$ cat config.mk
export PLATFORM = asap7
export DESIGN_NAME = instruction_fetch_unit
export DESIGN_NICKNAME = d
export VERILOG_FILES = /design/src/rtl/fetch_pkg.sv /design/src/rtl/fetch_wait_counter.sv /design/src/rtl/instruction_fetch_unit.sv
export SDC_FILE = /design/constraint.sdc
export NUM_CORES = 1
export LEC_CHECK = 0
export ABC_AREA = 1
export BUFFER_PORTS_ARGS = -buffer_cell BUFx2_ASAP7_75t_R
export CORE_AREA = 1 1 16.2 16.4
export CORNER = BC
export DETAILED_ROUTE_END_ITERATION = 6
export DIE_AREA = 0 0 17.2 17.4
export SLEW_MARGIN = 30
export SYNTH_ARGS = -nofsm -noshare
export SYNTH_HDL_FRONTEND = slang
export SYNTH_SLANG_ARGS = --single-unit
$ cat constraint.sdc
# times in ps, capacitances in fF
create_clock -name clock -period 190 [get_ports clock]
set_input_delay 9.5 -clock clock [delete_from_list [all_inputs] [get_ports clock]]
set_output_delay 9.5 -clock clock [all_outputs]
set_load 1 [all_outputs]
$ cat src/rtl/fetch_pkg.sv
// ---------------------------------------------------------------------------
// fetch_pkg
//   Shared types and constants for the instruction fetch unit.
//   - fetch_state_t   : fetch sequencer states
//   - PC_INCREMENT    : distance between sequential instruction words
//   - WORD_ALIGN_BITS : number of low address bits that must be zero
//   - align_word      : clears the sub-word bits of an address
//   - is_misaligned   : flags an address that is not word aligned
// ---------------------------------------------------------------------------
package fetch_pkg;

  typedef enum logic [1:0] {
    IDLE  = 2'd0,
    ISSUE = 2'd1,
    WAIT  = 2'd2,
    HOLD  = 2'd3
  } fetch_state_t;

  localparam logic [31:0] PC_INCREMENT    = 32'd4;
  localparam int          WORD_ALIGN_BITS = 2;

  // Force an address onto a word boundary by zeroing the byte-offset bits.
  function automatic logic [31:0] align_word(input logic [31:0] addr);
    return {addr[31:WORD_ALIGN_BITS], {WORD_ALIGN_BITS{1'b0}}};
  endfunction

  // True when any byte-offset bit is set.
  function automatic logic is_misaligned(input logic [31:0] addr);
    return |addr[WORD_ALIGN_BITS-1:0];
  endfunction

endpackage

$ cat src/rtl/fetch_wait_counter.sv
// ---------------------------------------------------------------------------
// fetch_wait_counter
//   3-bit loadable down-counter used to time the instruction memory latency.
//   Ports:
//     clock       in   system clock, rising edge
//     resetSignal in   asynchronous active-high reset (count -> 0)
//     load        in   load load_value this cycle (wins over decrement)
//     load_value  in   value to load (latency - 1)
//     decrement   in   count down by one while nonzero
//     zero        out  count is zero
// ---------------------------------------------------------------------------
module fetch_wait_counter (
  input  logic       clock,
  input  logic       resetSignal,
  input  logic       load,
  input  logic [2:0] load_value,
  input  logic       decrement,
  output logic       zero
);

  logic [2:0] count;

  // Down-counter: load has priority, saturates at zero.
  always_ff @(posedge clock or posedge resetSignal) begin
    if (resetSignal) begin
      count <= 3'd0;
    end else if (load) begin
      count <= load_value;
    end else if (decrement && (count != 3'd0)) begin
      count <= count - 3'd1;
    end else begin
      count <= count;
    end
  end

  assign zero = (count == 3'd0);

endmodule

$ cat src/rtl/instruction_fetch_unit.sv
// ---------------------------------------------------------------------------
// instruction_fetch_unit
//   Fetch initiator for the multi-cycle MIPS datapath. Owns the PC, presents
//   it to instruction memory, captures the returned word into the IR after
//   MEM_LATENCY cycles and offers it to decode over a valid/ready handshake.
//   Branch/jump redirects from the control unit override everything.
//   Ports:
//     clock               in   system clock, rising edge
//     resetSignal         in   asynchronous active-high reset
//     fetchEnable         in   permits a new fetch to start
//     programCounter      out  address to instruction memory (PC register)
//     instruction         in   word returned by instruction memory
//     instructionRegister out  latched instruction (IR)
//     irValid             out  IR holds an unconsumed instruction
//     irReady             in   decode accepts the IR this cycle
//     currentPc           out  address of the instruction held in IR
//     redirectValid       in   load redirectTarget into the PC
//     redirectTarget      in   branch/jump target
//     misalignedError     out  one-cycle pulse for an unaligned target
// ---------------------------------------------------------------------------
module instruction_fetch_unit
  import fetch_pkg::*;
#(
  parameter logic [31:0] RESET_PC    = 32'h0000_0000,
  parameter int unsigned MEM_LATENCY = 0
) (
  input  logic        clock,
  input  logic        resetSignal,
  input  logic        fetchEnable,
  output logic [31:0] programCounter,
  input  logic [31:0] instruction,
  output logic [31:0] instructionRegister,
  output logic        irValid,
  input  logic        irReady,
  output logic [31:0] currentPc,
  input  logic        redirectValid,
  input  logic [31:0] redirectTarget,
  output logic        misalignedError
);

  fetch_state_t state;
  logic         counter_zero;

  // The latency counter only exists when memory is not combinational. It is
  // loaded on the ISSUE cycle (unless a redirect is abandoning that fetch)
  // and counts down through WAIT; capture happens on the WAIT cycle where it
  // reads zero, i.e. after MEM_LATENCY cycles of address presentation.
  generate
    if (MEM_LATENCY > 32'd0) begin : g_wait
      localparam logic [2:0] WAIT_LOAD = 3'(MEM_LATENCY - 32'd1);
      logic counter_load;
      logic counter_dec;

      assign counter_load = (state == ISSUE) && !redirectValid;
      assign counter_dec  = (state == WAIT);

      fetch_wait_counter u_wait_counter (
        .clock       (clock),
        .resetSignal (resetSignal),
        .load        (counter_load),
        .load_value  (WAIT_LOAD),
        .decrement   (counter_dec),
        .zero        (counter_zero)
      );
    end else begin : g_no_wait
      assign counter_zero = 1'b1;
    end
  endgenerate

  // Fetch sequencer with registered outputs. Redirect outranks every state;
  // IR/currentPc change only on a capture, never on redirect.
  always_ff @(posedge clock or posedge resetSignal) begin
    if (resetSignal) begin
      state               <= IDLE;
      programCounter      <= RESET_PC;
      instructionRegister <= 32'h0000_0000;
      currentPc           <= RESET_PC;
      irValid             <= 1'b0;
      misalignedError     <= 1'b0;
    end else begin
      misalignedError <= 1'b0;
      if (redirectValid) begin
        // Covers redirect coinciding with irReady in HOLD: the IR counts as
        // consumed and the target wins over PC + 4.
        programCounter  <= align_word(redirectTarget);
        misalignedError <= is_misaligned(redirectTarget);
        irValid         <= 1'b0;
        state           <= fetchEnable ? ISSUE : IDLE;
      end else begin
        case (state)
          IDLE: begin
            irValid <= 1'b0;
            state   <= fetchEnable ? ISSUE : IDLE;
          end
          ISSUE: begin
            if (MEM_LATENCY == 32'd0) begin
              instructionRegister <= instruction;
              currentPc           <= programCounter;
              irValid             <= 1'b1;
              state               <= HOLD;
            end else begin
              state <= WAIT;
            end
          end
          WAIT: begin
            if (counter_zero) begin
              instructionRegister <= instruction;
              currentPc           <= programCounter;
              irValid             <= 1'b1;
              state               <= HOLD;
            end else begin
              state <= WAIT;
            end
          end
          HOLD: begin
            if (irReady) begin
              programCounter <= programCounter + PC_INCREMENT;
              irValid        <= 1'b0;
              state          <= fetchEnable ? ISSUE : IDLE;
            end else begin
              state <= HOLD;
            end
          end
          default: begin
            irValid <= 1'b0;
            state   <= IDLE;
          end
        endcase
      end
    end
  end

endmodule

# ---- Word-level counts from Yosys, hierarchy flattened
# Cells that the tools add are included.
dict set report classes {
  eq_ne 4
  n_reduce_logical 7
  addsub 1
  mux 11
  n_bitwise 1
}
# operator n
set op_table {}
lappend op_table {{$mux 32} 3}
lappend op_table {{$add 32x3->32 const B} 1}
lappend op_table {{$pmux 2 s3} 1}
lappend op_table {{$eq 2x2->1 const B} 2}
lappend op_table {{$mux 1} 4}
lappend op_table {{$mux 2} 2}
lappend op_table {{$reduce_and 2->1} 2}
lappend op_table {{$reduce_bool 2->1} 2}
lappend op_table {{$reduce_or 2->1} 2}
lappend op_table {{$ne 3x3->1 const B} 1}
lappend op_table {{$pmux 1 s3} 1}
lappend op_table {{$eq 2x1->1 const B} 1}
lappend op_table {{$logic_not 2->1} 1}
lappend op_table {{$not 1->1} 1}
dict set report word_totals {
  input_bits 69
  out_inout_bits 98
  wordCells 30
  ff_bits 100
}

# ---- Logic depth before layout (Yosys ltp)
# Gate-level depths: netlist of the first run.
dict set report logic_depth {
  word_depth 4
  mapped_depth 8
  mapped_depth_nobuf 8
}

# ---- Worst setup path after synthesis of the first run
# Ideal clock, no wire load.
dict set report synth_timing {
  path_type {flip-flop to flip-flop}
  start {reg programCounter[6]}
  end {reg programCounter[21]}
  t_arrival_ps 164.9
  setup_ps 15.1
  path_slack_ps 10.0
  path_buffers 0
  synth_period_minus_slack_ps 180.0
  required_time_ps 174.9
  stages_incl_launch_ff 8
  cell_sequence {DFFASRHQNx1 > NOR2x1 > NAND2x2 > NOR2x2 > NAND2x2 > OR2x2 > AOI21x1 > OAI21x1}
}
dict set report synth_via {
  elab_chain_len 4
}
# item line
set synth_lines {}
lappend synth_lines {{start: declaration} instruction_fetch_unit.sv:30} ;# output logic [31:0] programCounter,
lappend synth_lines {{start signal: assignment} instruction_fetch_unit.sv:85} ;# programCounter <= align_word(redirectTarget);
lappend synth_lines {{start signal: assignment} instruction_fetch_unit.sv:117} ;# programCounter <= programCounter + PC_INCREMENT;
lappend synth_lines {{$add 32x3->32} instruction_fetch_unit.sv:117}
lappend synth_lines {{$mux 32} instruction_fetch_unit.sv:116} ;# if (irReady) begin
lappend synth_lines {{$mux 32} instruction_fetch_unit.sv:90} ;# case (state)
lappend synth_lines {{$mux 32} instruction_fetch_unit.sv:82} ;# if (redirectValid) begin
# No other way between the ends. The select of a mux whose other input is x is not followed.
# A chain may end at the register's enable or synchronous reset.

# ---- Worst setup path after layout of the first run
dict set report layout_timing {
  start {reg programCounter[10]}
  end {reg programCounter[21]}
}
# The elaborated chain is that of the path after synthesis.

==> results of run 1 <==
-- layout by cell type (no fill, tap or decap), types with 3 or more instances in the layout --
master,n
BUFx4,9
OR4x1,3
TIEHIx1,96
BUFx3,36
AOI21x1,15
AND3x1,5
AOI22x1,3
OAI21x1,39
AND2x2,5
DFFASRHQNx1,96
NAND2x1,51
NOR2x1,109
BUFx6f,9
TIELOx1,4
OA211x2,5
NOR2x2,9
INVx1,106
NAND2x2,13
BUFx2,356
INVx2,4
OR2x2,9
OA21x2,6
OAI22x1,5
AO21x1,73
-- worst reg2reg max path: cells and delay by family (launching register included) --
family                 cells  stage delay [ps]
AOI/OAI and AO/OA          2               19
and+or+nand+nor            5               87
DFF                        1               50
buffers and inverters      1               19
-- kinds of logic (layout without fill, tap and decap cells) --
kind of cell / count (synthesis) / count (layout) / synth area share [%]
AND/OR/NAND/NOR: 208 / 208 / 24.82
flip-flops: 96 / 96 / 45.92
buffers and inverters: 137 / 528 / 8.868
AO/OA/AOI/OAI: 152 / 152 / 20.28
other: 2 / 100 / 0.1104
-- cell type report --
class	instances	share of cell area [%]
inverter	111	4.210
timing repair buffer	401	26.06
clock inverter	2	0.1738
multi-input combinational	360	30.51
clock buffer	14	1.540
sequential	96	30.99
tap	112	2.782
tie	100	3.725
-- timing repair --
item | CTS | global route
setup endpoints to repair | 0 | 14
resized for setup | 0 | 2
hold buffers | 193 | 0
setup buffers | 0 | 9
hold endpoints to repair | 84 | 0
-- state kept, by name (all words and copies together) (netlist names) --
register and flops:
irValid 1, programCounter 30, misalignedError 1, state 2
currentPc 30, instructionRegister 32
-- layer usage --
layer	GRT usage, %	part of all wire (%)
M7	0	0
M6	0	0
M5	2.621	3.7
M4	1.680	7.4
M3	16.44	47
M2	20.77	42
-- power breakdown --
part           leakage (uW)  switching (uW)  total (uW)  internal, uW
registers            0.0111             120         936           816
logic                0.0425             442         908           466
clock network       0.00165             274         521           247
-- worst max path at each step --
stage / startpoint / to / slack [ps] / cells after the start
after global routing: programCounter[10] / programCounter[21] / -4 / 8
after floorplan: resetSignal / currentPc[10] / 5 / 1
after detailed placement: programCounter[2] / programCounter[24] / 5 / 7
after global placement: programCounter[2] / programCounter[21] / 8 / 7
after CTS: programCounter[2] / programCounter[21] / 2 / 7
final: programCounter[10] / programCounter[21] / 3 / 8
-- stage by stage --
step                      power [uW]  util [%]  setup WS [ps]  hold slack, ps
after floorplan                 1468         -          4.734           11.18
after global placement          1757     43.76          7.571           24.28
after detailed placement        1759     43.76          4.624           24.43
after CTS                       2365     50.77          1.647          0.3731
after global routing            2453     51.18         -3.888         0.01227
final                           2365     51.18          3.002          0.4735
-- synth_stat cells, types with 2 or more instances --
library cell	count
NOR2x1	109
INVx1	107
DFFASRHQNx1	96
AO21x1	73
NAND2x1	51
OAI21x1	39
BUFx2	16
AOI21x1	15
NAND2x2	13
NOR2x2	9
OR2x2	9
BUFx3	8
AND2x2	6
OA21x2	6
AND3x1	5
OA211x2	5
OAI22x1	5
AOI22x1	3
INVx2	3
OR4x1	3
AO22x1	2
BUFx4f	2
NAND3x1	2
==> key figures, run 1 <==
Status
  – Outcome: complete, no violations

Route
  – Vias per inst: 5.792
  – Vias: 6927
  – M4 wire len: 153 um
  – Routed WL: 2057 um
  – ANT nets after route: 0
  – WL M2: 860 um
  – Initial DRT Pass Iterations: 4
  – Initial DRC Count: 146
  – Residual DRC: 0
  – Wirelength per Cell: 1.720 um
  – DR WL M3: 965 um

Logic synthesis
  – Post-Syn Instances: 595
  – Sequential cell area fraction in the yosys report: 45.92%
  – Primary flip-flop cell chosen by synthesis mapping: DFFASRHQNx1
  – FF+latch count, synth: 96
  – Top cells by area, synth: DFFASRHQNx1 (46%), NOR2x1 (12%), AO21x1 (8.1%)
  – Asr flop ratio synth: 100.0%
  – Post-Syn Area: 79.24 sq um
  – Synth top area share: 45.92%
  – Synth Warn #: 1
  – Synth cell types: 31
  – Avg Cell Area, Syn: 0.1332 sq um
  – Largest area contributor in the netlist: DFFASRHQNx1

Layout
  – Post-route insts no fill: 1196
  – Sequential Area: 36.39 sq um
  – Area of the multi-input gates: 35.82 sq um
  – Fillcell total: 1275
  – Post-route design area: 117.4 sq um
  – Synth-to-Final Area Change: 48.17%
  – Final nets: 1148
  – Ant diodes: 0
  – Share of post-route cells with drive strength above 1: 43.54%

Clocking
  – CTS max path bufs: 2
  – CTS tree: built
  – CTS buffer count: 9
  – Htree depth: 3
  – Worst-Skew Late Latency: 50 ps
  – CTS Root Cell: BUFx4
  – # clock sinks: 96
  – Clk slew on worst S/H paths: 22 ps

Floorplanning
  – Die X: 17.20 um
  – Die area: 299.3 sq um
  – Die height: 17.40 um
  – I/O Pins: 167
  – Rows: 56
  – Core Footprint: 229.4 sq um
  – Starting Density: 34.54%

Run
  – Number of max-cap violations: 0

Place
  – Port bufs: 162
  – GPL Wtd Cong: 0.5747
  – Area after DPL: 100.4 sq um
  – DP HPWL: 1478 um
  – Placed insts: 978

Timing
  – Hold Fails Final Rpt: 0
  – Fmax: 5348 MHz
  – Final period util: 98.42%
  – Slew @ Worst Pin: 89.83 ps
  – RSZ-0062 raised after global routing: true
  – Clock skew: 3.759 ps
  – Setup TNS: 0 ps
  – Final setup viols: 0
  – Fin. max-slew vios: 0
  – Worst slew margin: 71.93%
  – Min cycle time layout: 187.0 ps

Global routing
  – First-pass GRT wire length: 3279 um
  – Total gr overflow: 0
  – Number of global-route vias before repair: 6673
  – Pin count of the biggest net entering global routing: 35
  – Gr usage total: 8.471%

Worst setup path
  – FF-to-FF path depth: 8
  – Startpoint Class: register
  – Delay of the slowest cell on the worst path: 50 ps
  – Crit path buf inv count: 1
  – Arrival time at the worst endpoint: 225 ps
  – Top cell family by delay on the critical path: simple AND/OR/NAND/NOR gates
  – CP endpoint kind: register
  – Reg-to-reg startpoint: programCounter[10]
  – Required time of the critical path: 228 ps
  – Setup CP Type: reg2reg
  – Worst-path cell chain: BUFx3 > NOR2x2 > NAND2x1 > NOR2x1 > NAND2x2 > OR2x2 > AOI21x1 > OAI21x1
  – Slowest cell on crit path: DFFASRHQNx1
  – R2R Setup Slk: 3 ps
  – R2r endpoint: programCounter[21]
  – Crit path max fanout: 4

Worst hold path
  – Worst hold path cell count: 6
  – Hold endpoint: irValid
  – Hold path startpoint: irReady
  – HP Class: in2reg

Pwr
  – Pwr/cell area: 20140 nW/um^2
  – Leak pwr: 0.05526 uW
  – VDD IR max: 5.043 mV
(Power assumes the default switching activity.)
==> run 2: changes to the inputs <==
- clock period: 190 -> 170 ps (I/O delays scaled with it)
==> run 2 against run 1 <==
Against the previous run: the flow now finishes with violations (negative setup slack); worst setup slack got worse by 15 ps; clock power shrank 3%; die area unchanged; critical path depth stayed put; critical endpoint is now instructionRegister[18]; largest power group is now combinational logic; highest routed layer unchanged.
==> key figures, run 2 (synthesis results as in run 1) <==
Place
  – Port bufs: 162
  – GPL Wtd Cong: 0.5528
  – DP HPWL: 1503 um

Clocking
  – CTS max path bufs: 2
  – CTS buffer count: 9
  – # clock sinks: 96
  – Worst-Skew Late Latency: 50 ps
  – Clk slew on worst S/H paths: 22 ps
  – Htree depth: 3
  – CTS Root Cell: BUFx4
  – CTS tree: built

Route
  – WL M2: 923 um
  – Initial DRC Count: 124
  – DR WL M3: 1051 um
  – M4 wire len: 189 um
  – Vias per inst: 5.795
  – ANT nets after route: 0
  – Wirelength per Cell: 1.769 um
  – Vias: 7319
  – Initial DRT Pass Iterations: 3
  – Residual DRC: 0
  – Routed WL: 2234 um

Timing
  – Hold Fails Final Rpt: 0
  – Worst setup margin: -12.40 ps
  – Clock skew: 4.276 ps
  – Fin. max-slew vios: 0
  – Worst hold slack: 2.674 ps
  – RSZ-0062 raised after global routing: true
  – Final setup viols: 74
  – Slew @ Worst Pin: 48.45 ps
  – Final period util: 107.3%
  – Worst slew margin: 84.86%
  – Min cycle time layout: 182.4 ps
  – Fmax: 5482 MHz

Worst hold path
  – HP Class: in2reg

Worst setup path
  – Setup CP Type: reg2reg
  – Required time of the critical path: 206 ps
  – Crit path max fanout: 6
  – Startpoint Class: register
  – Arrival time at the worst endpoint: 218 ps
  – CP endpoint kind: register

Status
  – Failing checks: negative setup slack
  – Outcome: finished with violations

Floorplanning
  – Starting Density: 34.54%
  – Rows: 56
  – Die X: 17.20 um
  – Core Footprint: 229.4 sq um
  – I/O Pins: 167
  – Die area: 299.3 sq um
  – Die height: 17.40 um

Layout
  – Fillcell total: 1225
  – Number of flip-flops in the largest register: 32
  – Most frequent cells in the layout: BUFx2 (353), INVx1 (100), DFFASRHQNx1 (96), TIEHIx1 (96), BUFx3 (79)
  – Ant diodes: 0
  – Most flops, register: instructionRegister
  – Synth-to-Final Area Change: 61.67%
  – Final nets: 1217
  – Commonest non-fill, non-tap cell in the layout: BUFx2
  – Biggest regs: instructionRegister: 32 flops, currentPc: 30 flops, programCounter: 30 flops
  – Share of post-route cells with drive strength above 1: 50.65%
  – Sequential Area: 36.39 sq um
  – Area of the multi-input gates: 38.30 sq um

Run
  – Number of max-cap violations: 0

Global routing
  – First-pass GRT wire length: 3356 um
  – Number of global-route vias before repair: 6811
  – Total gr overflow: 0
  – Gr usage total: 8.617%
  – Pin count of the biggest net entering global routing: 31

Pwr
  – PnR Total Power: 2758 uW
  – Leak pwr: 0.06653 uW
  – VDD IR max: 6.044 mV
  – Pwr/cell area: 21530 nW/um^2
==> run 2: final cells by class <==
| cell class | count | share of cell area [%] |
|---|---|---|
| clock buffers | 11 | 1.036 |
| clock inverters | 3 | 0.2276 |
| inverters | 111 | 3.926 |
| multi-input cells | 362 | 29.90 |
| flip-flops and latches | 96 | 28.41 |
| well taps | 112 | 2.549 |
| tie cells | 100 | 3.414 |
| repair buffers | 468 | 30.55 |
==> run 2: final timing paths <==
check | start | slack (ps) | end | cells after the start
max | state[0] | -12 | instructionRegister[18] | 8
min | irReady | 3 | irValid | 6
max reg2reg | state[0] | -12 | instructionRegister[18] | 8
min reg2reg | instructionRegister[30] | 52 | instructionRegister[30] | 2
max in group asynchronous | resetSignal | 140 | programCounter[31] | 5
min in group asynchronous | resetSignal | 4 | programCounter[14] | 5
==> run 2: worst max-delay path: stages (launching register included) <==
cell and delay [ps]:
DFFASRHQNx1 50, NOR2x1 19, INVx2 13, BUFx6f 15, AND2x4 18, BUFx6f 15
BUFx12f 13, NOR2x1 9, AO21x1 13
==> run 2: routing by layer <==
layer  part of all wire [%]  GRT usage (%)
M7                        0              0
M6                        0              0
M4                      8.5          1.822
M2                       41          21.40
M5                      3.1          2.363
M3                       47          16.65
==> run 2: power by group <==
part           internal (uW)  total [uW]  leakage, uW  switching, uW
logic                    638        1190       0.0541            550
registers                912        1060       0.0111            150
clock network            207         507      0.00129            300
==> run 2: per-stage QoR <==
step,TNS [ps],instances,setup WS (ps),util (%),cell area (sq um)
after floorplan,-40.61,693,-6.356,-,83.89
after global placement,-72.30,1014,-8.695,45.39,104.1
after detailed placement,-94.31,1014,-9.680,45.39,104.1
after CTS,-120.9,1232,-8.820,52.86,121.3
after global routing,-820.0,1263,-16.02,55.84,128.1
final,-415.6,1263,-12.40,55.84,128.1
==> run 2: timing repair <==
item / in CTS / in global routing
setup buffers: 13 / 20
hold buffers: 191 / 0
endpoints found under the setup margin: 47 / 90
hold endpoints to repair: 79 / 0
resized for setup: 6 / 74
pin swaps: 27 / 22
cloned: 0 / 12
==> run 3: changes to the inputs <==
- CTS_CLUSTER_DIAMETER: not set -> 30
- RECOVER_POWER: not set -> 50
==> run 3 against run 2 <==
Against the previous run: the flow still finishes with violations (negative setup slack); total power hardly changed; wire length hardly changed; critical path depth stayed put; hold slack better by 0.081 ps; via count is 0.37% lower; die area stayed put; critical endpoint unchanged; highest routed layer unchanged.
==> key figures, run 3 (synthesis results as in run 1) <==
Place
  – GPL Wtd Cong: 0.5528
  – DP HPWL: 1503 um
  – Placed insts: 1014
  – Port bufs: 162

Route
  – ANT nets after route: 0
  – Wirelength per Cell: 1.768 um
  – Residual DRC: 0
  – Vias per inst: 5.774
  – Initial DRC Count: 128
  – Highest metal used: M5
  – DR WL M3: 1050 um
  – M4 wire len: 192 um
  – Initial DRT Pass Iterations: 3
  – WL M2: 919 um
  – Routed WL: 2233 um
  – Vias: 7292

Floorplanning
  – Die area: 299.3 sq um
  – Core Footprint: 229.4 sq um
  – Die X: 17.20 um
  – Die height: 17.40 um
  – Starting Density: 34.54%
  – I/O Pins: 167
  – Rows: 56

Layout
  – Most flops, register: instructionRegister
  – Fillcell total: 1226
  – Post-route insts no fill: 1263
  – Number of flip-flops in the largest register: 32
  – Most frequent cells in the layout: BUFx2 (357), INVx1 (101), DFFASRHQNx1 (96), TIEHIx1 (96)
  – Synth-to-Final Area Change: 61.44%
  – Share of post-route cells with drive strength above 1: 50.56%
  – Final nets: 1217
  – Ant diodes: 0
  – Commonest non-fill, non-tap cell in the layout: BUFx2
  – Biggest regs: instructionRegister: 32 flops, currentPc: 30 flops, programCounter: 30 flops

Timing
  – Worst setup margin: -12.59 ps
  – Worst hold slack: 2.755 ps
  – Worst slew margin: 72.59%
  – Final setup viols: 74
  – Final period util: 107.4%
  – Slew @ Worst Pin: 87.71 ps
  – RSZ-0062 raised after global routing: true
  – Min cycle time layout: 182.6 ps
  – Clock skew: 4.262 ps
  – Setup TNS: -429.3 ps
  – Fin. max-slew vios: 0
  – Hold Fails Final Rpt: 0
  – Fmax: 5477 MHz

Worst setup path
  – Startpoint Class: register
  – Setup CP Type: reg2reg
  – Arrival time at the worst endpoint: 219 ps
  – Reg-to-reg startpoint: state[0]
  – Crit path max fanout: 6
  – CP endpoint kind: register
  – R2r endpoint: instructionRegister[18]
  – FF-to-FF path depth: 8
  – R2R Setup Slk: -13 ps
  – Required time of the critical path: 206 ps

Pwr
  – Psw: 1001 uW
  – Leak pwr: 0.06629 uW
  – P_int: 1755 uW
  – Clock share of power: 18.4%
  – Switching part of the total power: 36.31%
  – VDD IR max: 6.041 mV
  – Pwr/cell area: 21540 nW/um^2
  – Sequential share of power: 38.6%
  – Combinational share of power: 43.0%

Status
  – Outcome: finished with violations
  – Failing checks: negative setup slack

Clocking
  – CTS max path bufs: 2
  – CTS buffer count: 9
  – CTS tree: built
  – # clock sinks: 96
  – Htree depth: 3
  – Worst-Skew Late Latency: 50 ps
  – CTS Root Cell: BUFx4
  – Clk slew on worst S/H paths: 22 ps

Global routing
  – Pin count of the biggest net entering global routing: 31
  – Gr usage total: 8.617%
  – Number of global-route vias before repair: 6811
  – Total gr overflow: 0
  – First-pass GRT wire length: 3356 um

Worst hold path
  – Hold path startpoint: irReady
  – Hold endpoint: irValid
  – HP Class: in2reg
  – Worst hold path cell count: 6

Run
  – Number of max-cap violations: 0
run 3: worst max path at each step:
| stage | from | endpoint | depth (start not counted) |
|---|---|---|---|
| global placement | programCounter[14] | programCounter[21] | 7 |
| global route | programCounter[9] | programCounter[31] | 8 |
| detailed placement | programCounter[10] | programCounter[31] | 8 |
| floorplan | programCounter[11] | programCounter[24] | 7 |
| CTS | programCounter[2] | programCounter[24] | 7 |
| finish | state[0] | instructionRegister[18] | 8 |
run 3: cell type report:
| cell class | instances | area [sq um] | share of cell area [%] |
|---|---|---|---|
| Multi-Input combinational cell | 362 | 38.30 | 29.94 |
| Clock inverter | 3 | 0.2916 | 0.2279 |
| Tap cell | 112 | 3.266 | 2.553 |
| Clock buffer | 11 | 1.327 | 1.037 |
| Timing Repair Buffer | 468 | 38.96 | 30.45 |
| Sequential cell | 96 | 36.39 | 28.45 |
| Tie cell | 100 | 4.374 | 3.419 |
| Inverter | 111 | 5.016 | 3.921 |
run 3: power by group through the flow:
stage                     clock network [uW]  logic, uW  registers [uW]
final                                    508       1190            1060
after global routing                     540       1240            1070
after CTS                                517       1070            1040
after detailed placement                   0        945            1070
after global placement                     0        942            1060
after floorplan                            0        572            1070
run 3: critical path, cell delays in order, from the launching register on:
cell	delay [ps]
DFFASRHQNx1	50
NOR2x1	19
INVx2	13
BUFx6f	15
AND2x4	17
BUFx6f	15
BUFx12f	13
NOR2x1	9
AO21x1	13
run 3: per-layer routing:
metal	global-route usage (%)	vias to the layer above
M1	-	2841
M2	21.40	3948
M3	16.65	427
M4	1.822	76
M5	2.363	0
M6	0	0
M7	0	-
run 3: what timing repair did:
action	4_1_cts	5_1_grt
pin swaps	27	22
gates resized for setup	6	74
setup buffers	13	20
setup endpoints to repair	47	90
hold buffers	191	0
endpoints found under the hold margin	79	0
cloned	0	12
run 3: per-stage QoR:
stage	total power (uW)	util [%]	setup slack [ps]	instance area (sq um)
after floorplan	1644	-	-6.356	83.89
after global placement	2006	45.39	-8.695	104.1
after detailed placement	2011	45.39	-9.680	104.1
after CTS	2626	52.86	-8.820	121.3
after global routing	2857	55.76	-16.02	127.9
final	2756	55.76	-12.59	127.9
